===== src/rtl/renode_pkg.sv =====
// Shared types for the Renode co-simulation bus path.
// Holds the bus address/data types, the access width enum, the arbiter
// FSM state type, the requester index type and the latched bus request.
package renode_pkg;

  typedef logic [63:0] address_t;
  typedef logic [63:0] data_t;

  typedef enum logic [1:0] {
    ByteAccess,
    WordAccess,
    DoubleWordAccess,
    QuadWordAccess
  } valid_bits_e;

  // Widest supported requester count; the index type is sized for it.
  localparam int unsigned MaxRequesters = 16;
  typedef logic [$clog2(MaxRequesters)-1:0] requester_idx_t;

  typedef enum logic [1:0] {
    ARB_IDLE,
    ARB_ISSUE,
    ARB_WAIT_RESP,
    ARB_RESPOND
  } arbiter_state_e;

  typedef struct packed {
    logic        write;
    address_t    address;
    valid_bits_e data_bits;
    data_t       wdata;
  } bus_request_t;

endpackage


===== src/rtl/renode_rr_picker.sv =====
// Combinational round-robin priority encoder.
// Ports:
//   valid_i - per-requester request vector
//   ptr_i   - requester with the highest priority this round
//   grant_o - one-hot grant (first valid at or after ptr_i, wrapping)
//   idx_o   - index of the granted requester
//   any_o   - at least one request is valid
module renode_rr_picker
  import renode_pkg::*;
#(
  parameter int unsigned Count = 2
) (
  input  logic [Count-1:0] valid_i,
  input  requester_idx_t   ptr_i,
  output logic [Count-1:0] grant_o,
  output requester_idx_t   idx_o,
  output logic             any_o
);

  // Two passes: first the upper segment [ptr, Count), then the wrapped
  // lower segment [0, ptr). The first hit in scan order wins.
  always_comb begin
    grant_o = '0;
    idx_o   = '0;
    any_o   = 1'b0;
    for (int unsigned i = 0; i < Count; i++) begin
      if (!any_o && valid_i[i] && i >= int'(ptr_i)) begin
        grant_o[i] = 1'b1;
        idx_o      = requester_idx_t'(i);
        any_o      = 1'b1;
      end
    end
    for (int unsigned i = 0; i < Count; i++) begin
      if (!any_o && valid_i[i] && i < int'(ptr_i)) begin
        grant_o[i] = 1'b1;
        idx_o      = requester_idx_t'(i);
        any_o      = 1'b1;
      end
    end
  end

endmodule


===== src/rtl/renode_bus_arbiter.sv =====
// Round-robin arbiter sharing one Renode bus controller port between
// RequestersCount requesters, with one transaction outstanding at a time
// and an optional downstream response timeout.
// Ports:
//   clk, rst_n             - clock, synchronous active-low reset
//   req_*                  - per-requester request handshake and fields
//   resp_valid/rdata/error - one-cycle response pulse to the granted requester
//   bus_*                  - latched request towards the bus controller adapter
//   bus_resp_*             - downstream response
//   spurious_resp          - sticky flag: response seen with nothing outstanding
module renode_bus_arbiter
  import renode_pkg::*;
#(
  parameter int unsigned RequestersCount = 2,
  parameter int unsigned TimeoutCycles   = 1024
) (
  input  logic                                    clk,
  input  logic                                    rst_n,
  input  logic        [RequestersCount-1:0]       req_valid,
  output logic        [RequestersCount-1:0]       req_ready,
  input  logic        [RequestersCount-1:0]       req_write,
  input  address_t    [RequestersCount-1:0]       req_address,
  input  valid_bits_e [RequestersCount-1:0]       req_data_bits,
  input  data_t       [RequestersCount-1:0]       req_wdata,
  output logic        [RequestersCount-1:0]       resp_valid,
  output data_t                                   resp_rdata,
  output logic                                    resp_error,
  output logic                                    bus_valid,
  input  logic                                    bus_ready,
  output logic                                    bus_write,
  output address_t                                bus_address,
  output valid_bits_e                             bus_data_bits,
  output data_t                                   bus_wdata,
  input  logic                                    bus_resp_valid,
  input  data_t                                   bus_resp_rdata,
  input  logic                                    bus_resp_error,
  output logic                                    spurious_resp
);

  localparam bit          TimeoutEn   = (TimeoutCycles != 0);
  localparam logic [31:0] TimeoutLast = TimeoutEn ? TimeoutCycles - 1 : 32'd0;

  arbiter_state_e state_q, state_d;
  requester_idx_t ptr_q, grant_q;
  bus_request_t   req_q;
  logic [31:0]    cnt_q;
  data_t          rdata_q;
  logic           error_q;
  logic           spurious_q;

  logic [RequestersCount-1:0] pick_grant;
  requester_idx_t             pick_idx;
  logic                       pick_any;
  bus_request_t               pick_req;
  logic                       timeout_hit;

  renode_rr_picker #(.Count(RequestersCount)) u_picker (
    .valid_i (req_valid),
    .ptr_i   (ptr_q),
    .grant_o (pick_grant),
    .idx_o   (pick_idx),
    .any_o   (pick_any)
  );

  // Mux the granted requester's fields with the one-hot grant.
  always_comb begin
    pick_req = '0;
    for (int unsigned i = 0; i < RequestersCount; i++) begin
      if (pick_grant[i]) begin
        pick_req.write     = req_write[i];
        pick_req.address   = req_address[i];
        pick_req.data_bits = req_data_bits[i];
        pick_req.wdata     = req_wdata[i];
      end
    end
  end

  always_comb begin
    state_d     = state_q;
    req_ready   = '0;
    timeout_hit = TimeoutEn && (cnt_q == TimeoutLast);
    unique case (state_q)
      ARB_IDLE: begin
        // A grant on a reset edge would be discarded, so do not advertise it.
        if (pick_any && rst_n) begin
          req_ready = pick_grant;
          state_d   = ARB_ISSUE;
        end
      end
      ARB_ISSUE: if (bus_ready) state_d = ARB_WAIT_RESP;
      ARB_WAIT_RESP: begin
        // A response in the timeout cycle takes priority over the timeout.
        if (bus_resp_valid || timeout_hit) state_d = ARB_RESPOND;
      end
      ARB_RESPOND: state_d = ARB_IDLE;
      default: state_d = ARB_IDLE;
    endcase
  end

  always_ff @(posedge clk) begin
    if (!rst_n) begin
      state_q    <= ARB_IDLE;
      ptr_q      <= '0;
      grant_q    <= '0;
      req_q      <= '0;
      cnt_q      <= '0;
      rdata_q    <= '0;
      error_q    <= 1'b0;
      spurious_q <= 1'b0;
    end else begin
      state_q <= state_d;
      if (bus_resp_valid && state_q != ARB_WAIT_RESP) spurious_q <= 1'b1;
      unique case (state_q)
        ARB_IDLE: begin
          if (pick_any) begin
            grant_q <= pick_idx;
            req_q   <= pick_req;
          end
        end
        ARB_ISSUE: if (bus_ready) cnt_q <= '0;
        ARB_WAIT_RESP: begin
          cnt_q <= cnt_q + 32'd1;
          if (bus_resp_valid) begin
            rdata_q <= req_q.write ? '0 : bus_resp_rdata;
            error_q <= bus_resp_error;
          end else if (timeout_hit) begin
            rdata_q <= '0;
            error_q <= 1'b1;
          end
        end
        ARB_RESPOND: begin
          if (grant_q == requester_idx_t'(RequestersCount - 1)) ptr_q <= '0;
          else ptr_q <= grant_q + 1'b1;
        end
        default: ;
      endcase
    end
  end

  always_comb begin
    resp_valid = '0;
    for (int unsigned i = 0; i < RequestersCount; i++) begin
      resp_valid[i] = (state_q == ARB_RESPOND) && (grant_q == requester_idx_t'(i));
    end
  end

  assign resp_rdata    = (state_q == ARB_RESPOND) ? rdata_q : '0;
  assign resp_error    = (state_q == ARB_RESPOND) && error_q;
  assign bus_valid     = (state_q == ARB_ISSUE);
  assign bus_write     = req_q.write;
  assign bus_address   = req_q.address;
  assign bus_data_bits = req_q.data_bits;
  assign bus_wdata     = req_q.wdata;
  assign spurious_resp = spurious_q;

endmodule


===== config.mk =====
export PLATFORM = asap7
export DESIGN_NAME = renode_bus_arbiter
export DESIGN_NICKNAME = d
export VERILOG_FILES = /design/src/rtl/renode_pkg.sv /design/src/rtl/renode_rr_picker.sv /design/src/rtl/renode_bus_arbiter.sv
export SDC_FILE = /design/constraint.sdc
export NUM_CORES = 1
export LEC_CHECK = 0
export BUFFER_PORTS_ARGS = -buffer_cell BUFx2_ASAP7_75t_R
export CAP_MARGIN = 20
export CORE_AREA = 1 1 19.3 19.5
export CORNER = BC
export CTS_CLUSTER_DIAMETER = 10
export DETAILED_ROUTE_END_ITERATION = 7
export DIE_AREA = 0 0 20.3 20.5
export PLACE_DENSITY = 0.82
export SLEW_MARGIN = 0
export SYNTH_ARGS = -nofsm -noshare
export SYNTH_HDL_FRONTEND = slang
export SYNTH_HIERARCHICAL = 1
export SYNTH_MINIMUM_KEEP_SIZE = 0
export SYNTH_SLANG_ARGS = --single-unit
export TNS_END_PERCENT = 50

===== constraint.sdc =====
# times in ps, capacitances in fF
create_clock -name clk -period 265 [get_ports clk]
set_input_delay 26.5 -clock clk [delete_from_list [all_inputs] [get_ports clk]]
set_output_delay 26.5 -clock clk [all_outputs]
set_load 1 [all_outputs]

==> flow_summary_export.csv, run 1 <==
group,metric,value,unit
synth,synth_xor_area_share,0.194,%
synth,synth-async-reset-ratio,0,%
synth,synthAdderAreaFrac,0,%
cells_and_area,final_common_cell,"BUFx2",
placed_design,place_ws,33.7,ps
synth,synth_compound_area_share,33.8,%
global_routing,grt-ovfl-total,0,
clock_network,clk_pin_slew_worst_paths,13,ps
synth,synth_comb_area_leader,"compound AO/OA/AOI/OAI gates",
setup_path,r2r-start,"ptr_q[3]$_SDFFE_PN0P_",
routing,wl_per_cell,2.86,µm
timing,setup_viol,34,
pwr,combPwrFrac,28.7,%
routing,drc,0,
synth,netlist_instances,1272,
timing,relSlewSlack,47.4,%
synth,yosysSeqAreaShare,42.2,%
floorplan,fp.dieH,20.5,µm
synth,synth_top_area_share,42.2,%
synth,syn_area_per_cell,0.130,µm²
pwr,p_seq_share,41.6,%
routing,drt-pass1-iter-count,6,
synth,synth-simple-area-share,11.8,%
floorplan,die_area,416,µm²
synth,synth_top_area_cell,"DFFHQNx1",
global_routing,grt_max_degree,93,
floorplan,die_w,20.3,µm
flow_run,drv_cap,0,
setup_path,r2r_slack,-8,ps
setup_path,cp_slowest_cell,"DFFHQNx1",
timing,fmax,3660,MHz
timing,post-route-period-util,103,%
placed_design,place.port_buffers,534,
cells_and_area,area_growth,56.3,%
routing,via_per_inst,7.78,
pwr,ir_worst_vdd,4980,µV
worst_hold_path,hold_class,"in -> reg",
floorplan,initial_core_util,49.3,%
pwr,power.switching,1060,µW
routing,ant_nets,0,
synth,ys.flop_type,"DFFHQNx1",
setup_path,crit_top_cell,"BUFx3",
floorplan,ioPinCount,535,
setup_path,r2r_cells,11,
clock_network,tritoncts,"done",
setup_path,worst-path-max-fanout,62,
setup_path,worstPathRequired,337,ps
pwr,power_density,14900,nW/µm²
setup_path,cp_cell_sequence,"INVx1 > OR4x1 > AOI21x1 > BUFx3 > BUFx3 > INVx2 > AND2x4 > BUFx6f > AO221x1 > BUFx2 > OA211x2",
routing,totalWireLength,7250,µm
timing,tightest_slew,168,ps
cells_and_area,final_net_count,2714,
cells_and_area,seq_area,69.7,µm²
synth,synth_warnings,33,
cells_and_area,n_antenna_cell,0,
timing,final_max_slew_viol_count,0,
cells_and_area,drive_gt1_share,65.9,%
placed_design,dp_cells,1851,
clock_network,cts-buffers-inserted,28,
timing,setup_ws,-8.25,ps
synth,yosysUniqueCellTypes,32,
synth,ys_ff_latch,239,
synth,yosys-top-cells-area,"DFFHQNx1, AO221x1, OA211x2",
clock_network,htreeDepth,1,
timing,skew,5.02,ps
global_routing,grt_pass1_vias,16100,
floorplan,rows,68,
placed_design,hpwlAfterDp,3720,µm
setup_path,crit_type,"reg -> reg",
pwr,p_leak,0.160,µW
floorplan,coreArea,335,µm²
pwr,power.share.clock,29.8,%
status,run_status,"finished with violations",
timing,hold_violations,0,
cells_and_area,instances_no_fill,2537,
setup_path,max_stage_delay,41,ps
worst_hold_path,whs_path_depth,4,
clock_network,root_buffer,"BUFx4",
setup_path,worst_setup_path_end_kind,"flip-flop",
routing,drt_iter0_drc,947,
worst_hold_path,min_to,"bus_address[17]$_SDFFE_PN0P_",
clock_network,clk_path_buf_depth,3,
setup_path,critPathArrivalTime,345,ps
timing,rsz0062_at_grt,"true",
pwr,p_sw_share,27.7,%
setup_path,startpoint_type,"flip-flop",
cells_and_area,multi_input_area,76.7,µm²
global_routing,grt_pass1_wl,8790,µm
placed_design,place_congestion,0.631,
clock_network,clk_latency,75,ps
global_routing,track_usage,16.6,%
status,violations,"setup timing",
synth,syn_area,165,µm²
routing,dr_total_vias,19700,
clock_network,cts.sinks,239,
pwr,intPower,2780,µW
timing,layout_min_cycle_time,273,ps
setup_path,timing.rr.end,"bus_address[29]$_SDFFE_PN0P_",
cells_and_area,most-common-layout-cells,"BUFx2, DFFHQNx1, INVx1",
worst_hold_path,min-delay-start,"req_address[81]",
cells_and_area,n_fill_cell,1237,
[synthesized netlist by cell type, types with 2 or more instances]
master	count
OR2x2	15
AND2x2	79
AO32x1	64
OR5x1	6
BUFx6f	6
OR4x1	19
NOR2x1	16
AO21x1	20
OAI21x1	12
NOR3x1	2
AOI211x1	2
OA21x2	21
OR3x1	15
AO221x1	130
BUFx2	115
AND5x1	7
INVx1	238
DFFHQNx1	239
NAND2x1	13
AO21x2	60
AND4x1	9
AND3x1	26
OA211x2	146
AOI21x1	3
OR3x2	2
[layout make-up]
type | instances | share of cell area (%)
clock buffers | 49 | 2.64
clock inverters | 1 | 0.0395
inverters | 238 | 4.04
multi-input cells | 672 | 29.7
flip-flops and latches | 239 | 27.0
well taps | 136 | 1.54
tie cells | 3 | 0.0508
repair buffers | 1199 | 35.0
[stage by stage]
step / power [µW] / cell area [µm²] / util (%) / TNS (ps) / hold slack [ps]
after floorplan: 2150 / 165 / - / 0 / 39.1
after global placement: 2410 / 202 / 60.4 / 0 / 42.4
after detailed placement: 2420 / 202 / 60.4 / 0 / 42.4
after CTS: 3640 / 238 / 71.1 / 0 / -12.6
after global routing: 3900 / 258 / 77.1 / -155 / -0.870
final: 3840 / 258 / 77.1 / -135 / 3.17
[layer usage]
metal / GRT usage [%] / wire [µm] / vias to the layer above
M7: 0.110 / 6 / -
M6: 0 / 4 / 2
M5: 5.94 / 622 / 18
M4: 9.27 / 1420 / 594
M3: 33.0 / 3370 / 2810
M2: 33.1 / 1820 / 9480
M1: - / - / 6828
[cells by family (layout without fill, tap and decap cells)]
kind of cell | Yosys count | in the layout
AOI/OAI and AO/OA | 460 | 460
xor gates and xnor gates | 2 | 2
buffers and inverters | 360 | 1487
DFF | 239 | 239
other | 1 | 3
and+or+nand+nor | 210 | 210
[critical path, delay by kind of cell (launching register included)]
kind,cells,cell delay [ps]
buf+inv,6,84
flops,1,41
simple gates,2,47
compound gates,3,77
[sequential cells by signal (all words and copies together) (netlist names)]
signal,flops
bus_address,64
bus_data_bits,2
bus_wdata,64
bus_write,1
cnt_q,32
error_q,1
grant_q,4
ptr_q,4
rdata_q,64
spurious_resp,1
state_q,2
[worst max-delay path by stage]
stage	depth (start not counted)	slack (ps)	endpoint	from
after floorplan	6	27	rdata_q[10]$_SDFFE_PN0P_	cnt_q[5]$_SDFFE_PN0P_
after global placement	9	38	bus_wdata[1]$_SDFFE_PN0P_	ptr_q[0]$_SDFFE_PN0P_
after detailed placement	7	34	bus_wdata[1]$_SDFFE_PN0P_	ptr_q[0]$_SDFFE_PN0P_
after CTS	7	0.4	req_ready[1]	ptr_q[0]$_SDFFE_PN0P_
after global routing	12	-9	bus_address[29]$_SDFFE_PN0P_	ptr_q[0]$_SDFFE_PN0P_
final	11	-8	bus_address[29]$_SDFFE_PN0P_	ptr_q[3]$_SDFFE_PN0P_
[power by group through the flow]
stage / sequential (µW) / combinational (µW) / clock, µW
2_1_floorplan: 1620 / 528 / 0
3_3_place_gp: 1630 / 785 / 0
3_5_place_dp: 1630 / 792 / 0
4_1_cts: 1590 / 926 / 1130
5_1_grt: 1600 / 1120 / 1180
6_report: 1600 / 1100 / 1140
[repair_timing]
item,CTS,global route
hold buffers,382,238
endpoints found under the setup margin,49,153
gates resized for setup,2,26
setup buffers,2,10
pin swaps,2,4
endpoints found under the hold margin,208,127
gates cloned,2,2
Power figures use the tool's default switching activity.
==> run 2, diff against run 1 <==
--- a/config.mk
+++ b/config.mk
@@ -14,3 +14,3 @@
 export DIE_AREA = 0 0 20.3 20.5
-export PLACE_DENSITY = 0.82
+export PLACE_DENSITY_LB_ADDON = 0.3
 export SLEW_MARGIN = 0
--- a/constraint.sdc
+++ b/constraint.sdc
@@ -4,2 +4,2 @@
 set_output_delay 26.5 -clock clk [all_outputs]
-set_load 1 [all_outputs]
+set_load 0.5 [all_outputs]
==> flow_summary_export.csv, run 2 (synthesized netlist as in run 1, its figures left out) <==
group,metric,value,unit
global_routing,m3_usage,30.6,%
setup_path,crit_type,"reg -> reg",
cells_and_area,final_net_count,2620,
global_routing,gr-max-usage-layer,"M2",
routing,drt_iter0_drc,746,
status,run_status,"finished, final reports clean",
routing,totalWireLength,6340,µm
floorplan,fp.dieH,20.5,µm
global_routing,grtUsagem4,9.69,%
pwr,p_leak,0.155,µW
placed_design,place_congestion,0.630,
setup_path,crit_top_cell,"INVx1",
floorplan,ioPinCount,535,
setup_path,max_stage_delay,41,ps
setup_path,worst_setup_path_end_kind,"flip-flop",
pwr,combPwrFrac,28.9,%
timing,setup_viol,0,
worst_hold_path,whs_path_depth,5,
timing,final_max_slew_viol_count,0,
timing,layout_min_cycle_time,260,ps
timing,relSlewSlack,60.4,%
floorplan,coreArea,335,µm²
routing,m4WireLength,1380,µm
global_routing,gr-usage-m2,33.4,%
pwr,total_power,3750,µW
pwr,power.switching,987,µW
clock_network,clk_path_buf_depth,3,
timing,tightest_slew,127,ps
global_routing,grt_max_degree,68,
pwr,power.share.clock,28.6,%
setup_path,timing.rr.end,"bus_wdata[25]$_SDFFE_PN0P_",
clock_network,clk_pin_slew_worst_paths,12,ps
setup_path,startpoint_type,"flip-flop",
clock_network,cts-buffers-inserted,28,
cells_and_area,final_common_cell,"BUFx2",
timing,post-route-period-util,97.9,%
cells_and_area,n_antenna_cell,0,
cells_and_area,n_fill_cell,1296,
routing,wl_per_cell,2.60,µm
cells_and_area,most-common-layout-cells,"BUFx2, INVx1, DFFHQNx1",
setup_path,cp_cell_sequence,"INVx1 > OR4x1 > AOI21x1 > INVx1 > AND2x4 > BUFx24 > AO221x1 > BUFx2 > OA211x2",
worst_hold_path,min-delay-start,"bus_resp_rdata[36]",
flow_run,drv_cap,0,
setup_path,cp_slowest_cell,"DFFHQNx1",
floorplan,initial_core_util,49.3,%
cells_and_area,stdcell_area,250,µm²
global_routing,grt_pass1_vias,15800,
setup_path,crit_family,"compound AO/OA/AOI/OAI gates",
clock_network,clk_latency,75,ps
setup_path,critPathArrivalTime,330,ps
floorplan,rows,68,
setup_path,worst-path-max-fanout,63,
cells_and_area,instances_no_fill,2438,
timing,fmax,3850,MHz
pwr,p_seq_share,42.4,%
setup_path,worstPathRequired,336,ps
setup_path,r2r-start,"ptr_q[3]$_SDFFE_PN0P_",
global_routing,track_usage,16.0,%
clock_network,htreeDepth,1,
cells_and_area,fin_util,74.6,%
floorplan,die_area,416,µm²
timing,rsz0062_at_grt,"true",
worst_hold_path,min_to,"rdata_q[36]$_SDFFE_PN0P_",
global_routing,grt-ovfl-total,0,
pwr,intPower,2760,µW
setup_path,r2r_slack,5,ps
global_routing,grt_pass1_wl,8580,µm
routing,dr_total_vias,18600,
setup_path,r2r_cells,9,
routing,wl_m2,1680,µm
routing,ant_nets,0,
worst_hold_path,hold_class,"in -> reg",
routing,drc,0,
routing,wl_m3,2880,µm
clock_network,cts.sinks,239,
pwr,power_density,15000,nW/µm²
timing,hold_violations,0,
floorplan,die_w,20.3,µm
clock_network,root_buffer,"BUFx4",
clock_network,tritoncts,"done",
pwr,p_sw_share,26.3,%
placed_design,place.port_buffers,534,
placed_design,hpwlAfterDp,3660,µm
routing,via_per_inst,7.62,
timing,skew,4.93,ps
cells_and_area,multi_input_area,76.8,µm²
cells_and_area,area_growth,51.4,%
pwr,ir_worst_vdd,5150,µV
cells_and_area,seq_area,69.7,µm²
placed_design,dp_cells,1852,
cells_and_area,drive_gt1_share,64.3,%
routing,drt-pass1-iter-count,5,
setup_path,cp.buffers_inverters,4,
placed_design,place_area,203,µm²
-- run 2: through the flow --
stage,TNS [ps],hold WS [ps],worst slack [ps]
after floorplan,0,39.1,26.9
after global placement,0,42.3,33.5
after detailed placement,0,42.3,32.2
after CTS,0,-11.7,1.22
after global routing,-18.5,-0.134,-4.33
final,0,2.58,5.45
-- run 2: metal layers --
layer  share of wire (%)  vias to the layer above
M4                    22                      459
M1                     -                     6635
M7                     0                        -
M6                 0.063                        0
M2                    26                     9010
M5                   6.4                       12
M3                    45                     2462
-- run 2: worst register-to-register path: cells and delay by family (launching register included) --
family	cells	stage delay, ps
buffers and inverters	4	61
and+or+nand+nor	2	52
DFF	1	41
AOI/OAI and AO/OA	3	102
-- run 2: what timing repair did --
item	CTS	global route
resized for setup	5	20
setup buffers	2	4
setup endpoints to repair	59	91
pin swaps	0	4
endpoints found under the hold margin	198	74
hold buffers	382	151
cloned	1	1
-- run 2: layout make-up --
class | count | share of cell area (%)
Clock buffer | 45 | 2.56
Multi-Input combinational cell | 672 | 30.7
Tie cell | 3 | 0.0525
Inverter | 238 | 4.16
Sequential cell | 239 | 27.9
Timing Repair Buffer | 1105 | 33.1
Tap cell | 136 | 1.59
-- run 2: worst max path at each step --
stage	cells after the start	slack [ps]	to	startpoint
floorplan	6	27	rdata_q[10]$_SDFFE_PN0P_	cnt_q[5]$_SDFFE_PN0P_
global placement	9	34	bus_wdata[9]$_SDFFE_PN0P_	ptr_q[0]$_SDFFE_PN0P_
detailed placement	6	32	rdata_q[17]$_SDFFE_PN0P_	cnt_q[5]$_SDFFE_PN0P_
CTS	7	1	req_ready[1]	ptr_q[0]$_SDFFE_PN0P_
global route	7	-4	req_ready[1]	ptr_q[0]$_SDFFE_PN0P_
finish	9	5	bus_wdata[25]$_SDFFE_PN0P_	ptr_q[3]$_SDFFE_PN0P_
-- run 2: power by group through the flow --
stage	clock network, µW	registers [µW]	logic, µW
after CTS	1070	1590	953
after global placement	0	1630	777
after detailed placement	0	1630	781
after floorplan	0	1620	509
after global routing	1110	1600	1120
final	1070	1590	1090
==> run 3, diff against run 2 <==
CORE_AREA = 1 1 19.1 19.3   (was 1 1 19.3 19.5)
CTS_BUF_LIST = BUFx8_ASAP7_75t_R   (was unset)
DIE_AREA = 0 0 20.1 20.3   (was 0 0 20.3 20.5)
REMOVE_ABC_BUFFERS = 1   (was unset)
==> flow_summary_export.csv, run 3 (synthesized netlist as in run 1, its figures left out) <==
group,metric,value,unit
status,run_status,"finished, final reports clean",
clock_network,clk_pin_slew_worst_paths,13,ps
timing,post-route-period-util,97.2,%
timing,fmax,3880,MHz
routing,via_per_inst,7.60,
worst_hold_path,whs_path_depth,3,
routing,drt_iter0_drc,727,
setup_path,crit_type,"reg -> out",
setup_path,critPathArrivalTime,231,ps
cells_and_area,most-common-layout-cells,"BUFx2, INVx1, DFFHQNx1",
clock_network,clk_path_buf_depth,3,
clock_network,htreeDepth,1,
cells_and_area,n_fill_cell,1415,
clock_network,root_buffer,"BUFx8",
routing,totalWireLength,5520,µm
routing,dr_total_vias,16900,
placed_design,place_ws,29.5,ps
floorplan,ioPinCount,535,
clock_network,cts-buffers-inserted,28,
floorplan,rows,67,
setup_path,worst-path-max-fanout,17,
pwr,p_leak,0.144,µW
floorplan,coreArea,326,µm²
placed_design,place_congestion,0.608,
timing,final_max_slew_viol_count,0,
setup_path,cp_slowest_cell,"DFFHQNx1",
cells_and_area,area_growth,41.8,%
placed_design,place.port_buffers,534,
timing,rsz0062_at_grt,"true",
cells_and_area,drive_gt1_share,60.3,%
cells_and_area,final_net_count,2402,
setup_path,cp_cell_sequence,"INVx1 > INVx1 > OR4x1 > AOI21x1 > BUFx6f > BUFx24 > AND3x1 > BUFx3",
timing,hold_violations,0,
global_routing,grt-ovfl-total,0,
timing,layout_min_cycle_time,258,ps
clock_network,cts.sinks,239,
setup_path,max_stage_delay,34,ps
setup_path,worst_setup_path_end_kind,"output pin",
placed_design,hpwlAfterDp,3570,µm
flow_run,drv_cap,0,
clock_network,tritoncts,"done",
cells_and_area,stdcell_area,234,µm²
floorplan,initial_core_util,50.6,%
worst_hold_path,hold_class,"in -> reg",
timing,setup_viol,0,
setup_path,startpoint_type,"flip-flop",
routing,ant_nets,0,
pwr,ir_worst_vdd,5270,µV
global_routing,grt_pass1_vias,15500,
setup_path,worstPathRequired,239,ps
setup_path,r2r_cells,11,
timing,skew,4.42,ps
routing,wl_per_cell,2.48,µm
floorplan,die_area,408,µm²
global_routing,grt_pass1_wl,8050,µm
global_routing,track_usage,15.3,%
routing,drc,0,
floorplan,die_w,20.1,µm
global_routing,grt_max_degree,127,
routing,drt-pass1-iter-count,5,
floorplan,fp.dieH,20.3,µm
setup_path,crit_top_cell,"INVx1",
cells_and_area,n_antenna_cell,0,
placed_design,dp_cells,1849,
cells_and_area,final_common_cell,"BUFx2",
clock_network,clk_latency,63,ps
timing,setup_ws,7.45,ps
timing,tightest_slew,172,ps
pwr,power_density,15800,nW/µm²
placed_design,place_area,202,µm²
timing,relSlewSlack,46.2,%
cells_and_area,instances_no_fill,2223,
[run 3: area by class of cell]
type | instances | area (µm²) | share of cell area, %
Clock buffer | 40 | 7.00 | 2.99
Clock inverter | 10 | 0.467 | 0.199
Inverter | 238 | 10.4 | 4.44
Multi-Input combinational cell | 672 | 75.8 | 32.3
Sequential cell | 239 | 69.7 | 29.7
Tap cell | 134 | 3.91 | 1.67
Tie cell | 3 | 0.131 | 0.0560
Timing Repair Buffer | 887 | 66.9 | 28.6
[run 3: repair_timing]
item                                    CTS  global route
hold endpoints to repair                193            27
hold buffers                            287            28
endpoints found under the setup margin    1            96
setup buffers                             1             5
pin swaps                                 1             4
gates cloned                              1             2
gates resized for setup                   0             5
[run 3: power by group]
part / leakage [µW] / internal, µW / switching [µW]
combinational: 0.0983 / 534 / 401
sequential: 0.0389 / 1550 / 41.6
clock: 0.00628 / 685 / 498
total: 0.144 / 2770 / 941
[run 3: path summary, 6_finish.rpt]
kind                           from                      endpoint  slack (ps)
min reg2reg  cnt_q[21]$_SDFFE_PN0P_        cnt_q[21]$_SDFFE_PN0P_          43
min                req_address[109]  bus_address[45]$_SDFFE_PN0P_           1
max reg2reg   ptr_q[0]$_SDFFE_PN0P_  bus_address[52]$_SDFFE_PN0P_          14
max           ptr_q[0]$_SDFFE_PN0P_                  req_ready[1]           7
[run 3: per-layer routing]
metal	GRT usage, %	wire length [µm]	vias up
M1	-	-	6204
M2	29.7	1500	8332
M3	30.3	2540	1959
M4	9.03	1080	399
M5	5.95	393	4
M6	0	4	0
M7	0	0	-
[run 3: worst max-delay path, delay by kind of cell (launching register included)]
kind | cells | cell delay [ps]
buffers and inverters | 5 | 67
and+or+nand+nor | 2 | 46
DFF | 1 | 34
AOI/OAI and AO/OA | 1 | 16
[run 3: metrics by stage]
| stage | power [µW] | TNS, ps | hold WS [ps] | util (%) |
|---|---|---|---|---|
| after detailed placement | 2400 | 0 | 42.3 | 62.0 |
| after global routing | 3790 | -1.80 | -0.893 | 71.8 |
| final | 3710 | 0 | 1.46 | 71.8 |
| after global placement | 2390 | 0 | 42.2 | 62.0 |
| after CTS | 3670 | 0 | 0.0165 | 70.8 |
| after floorplan | 2130 | -34935 | 26.0 | - |
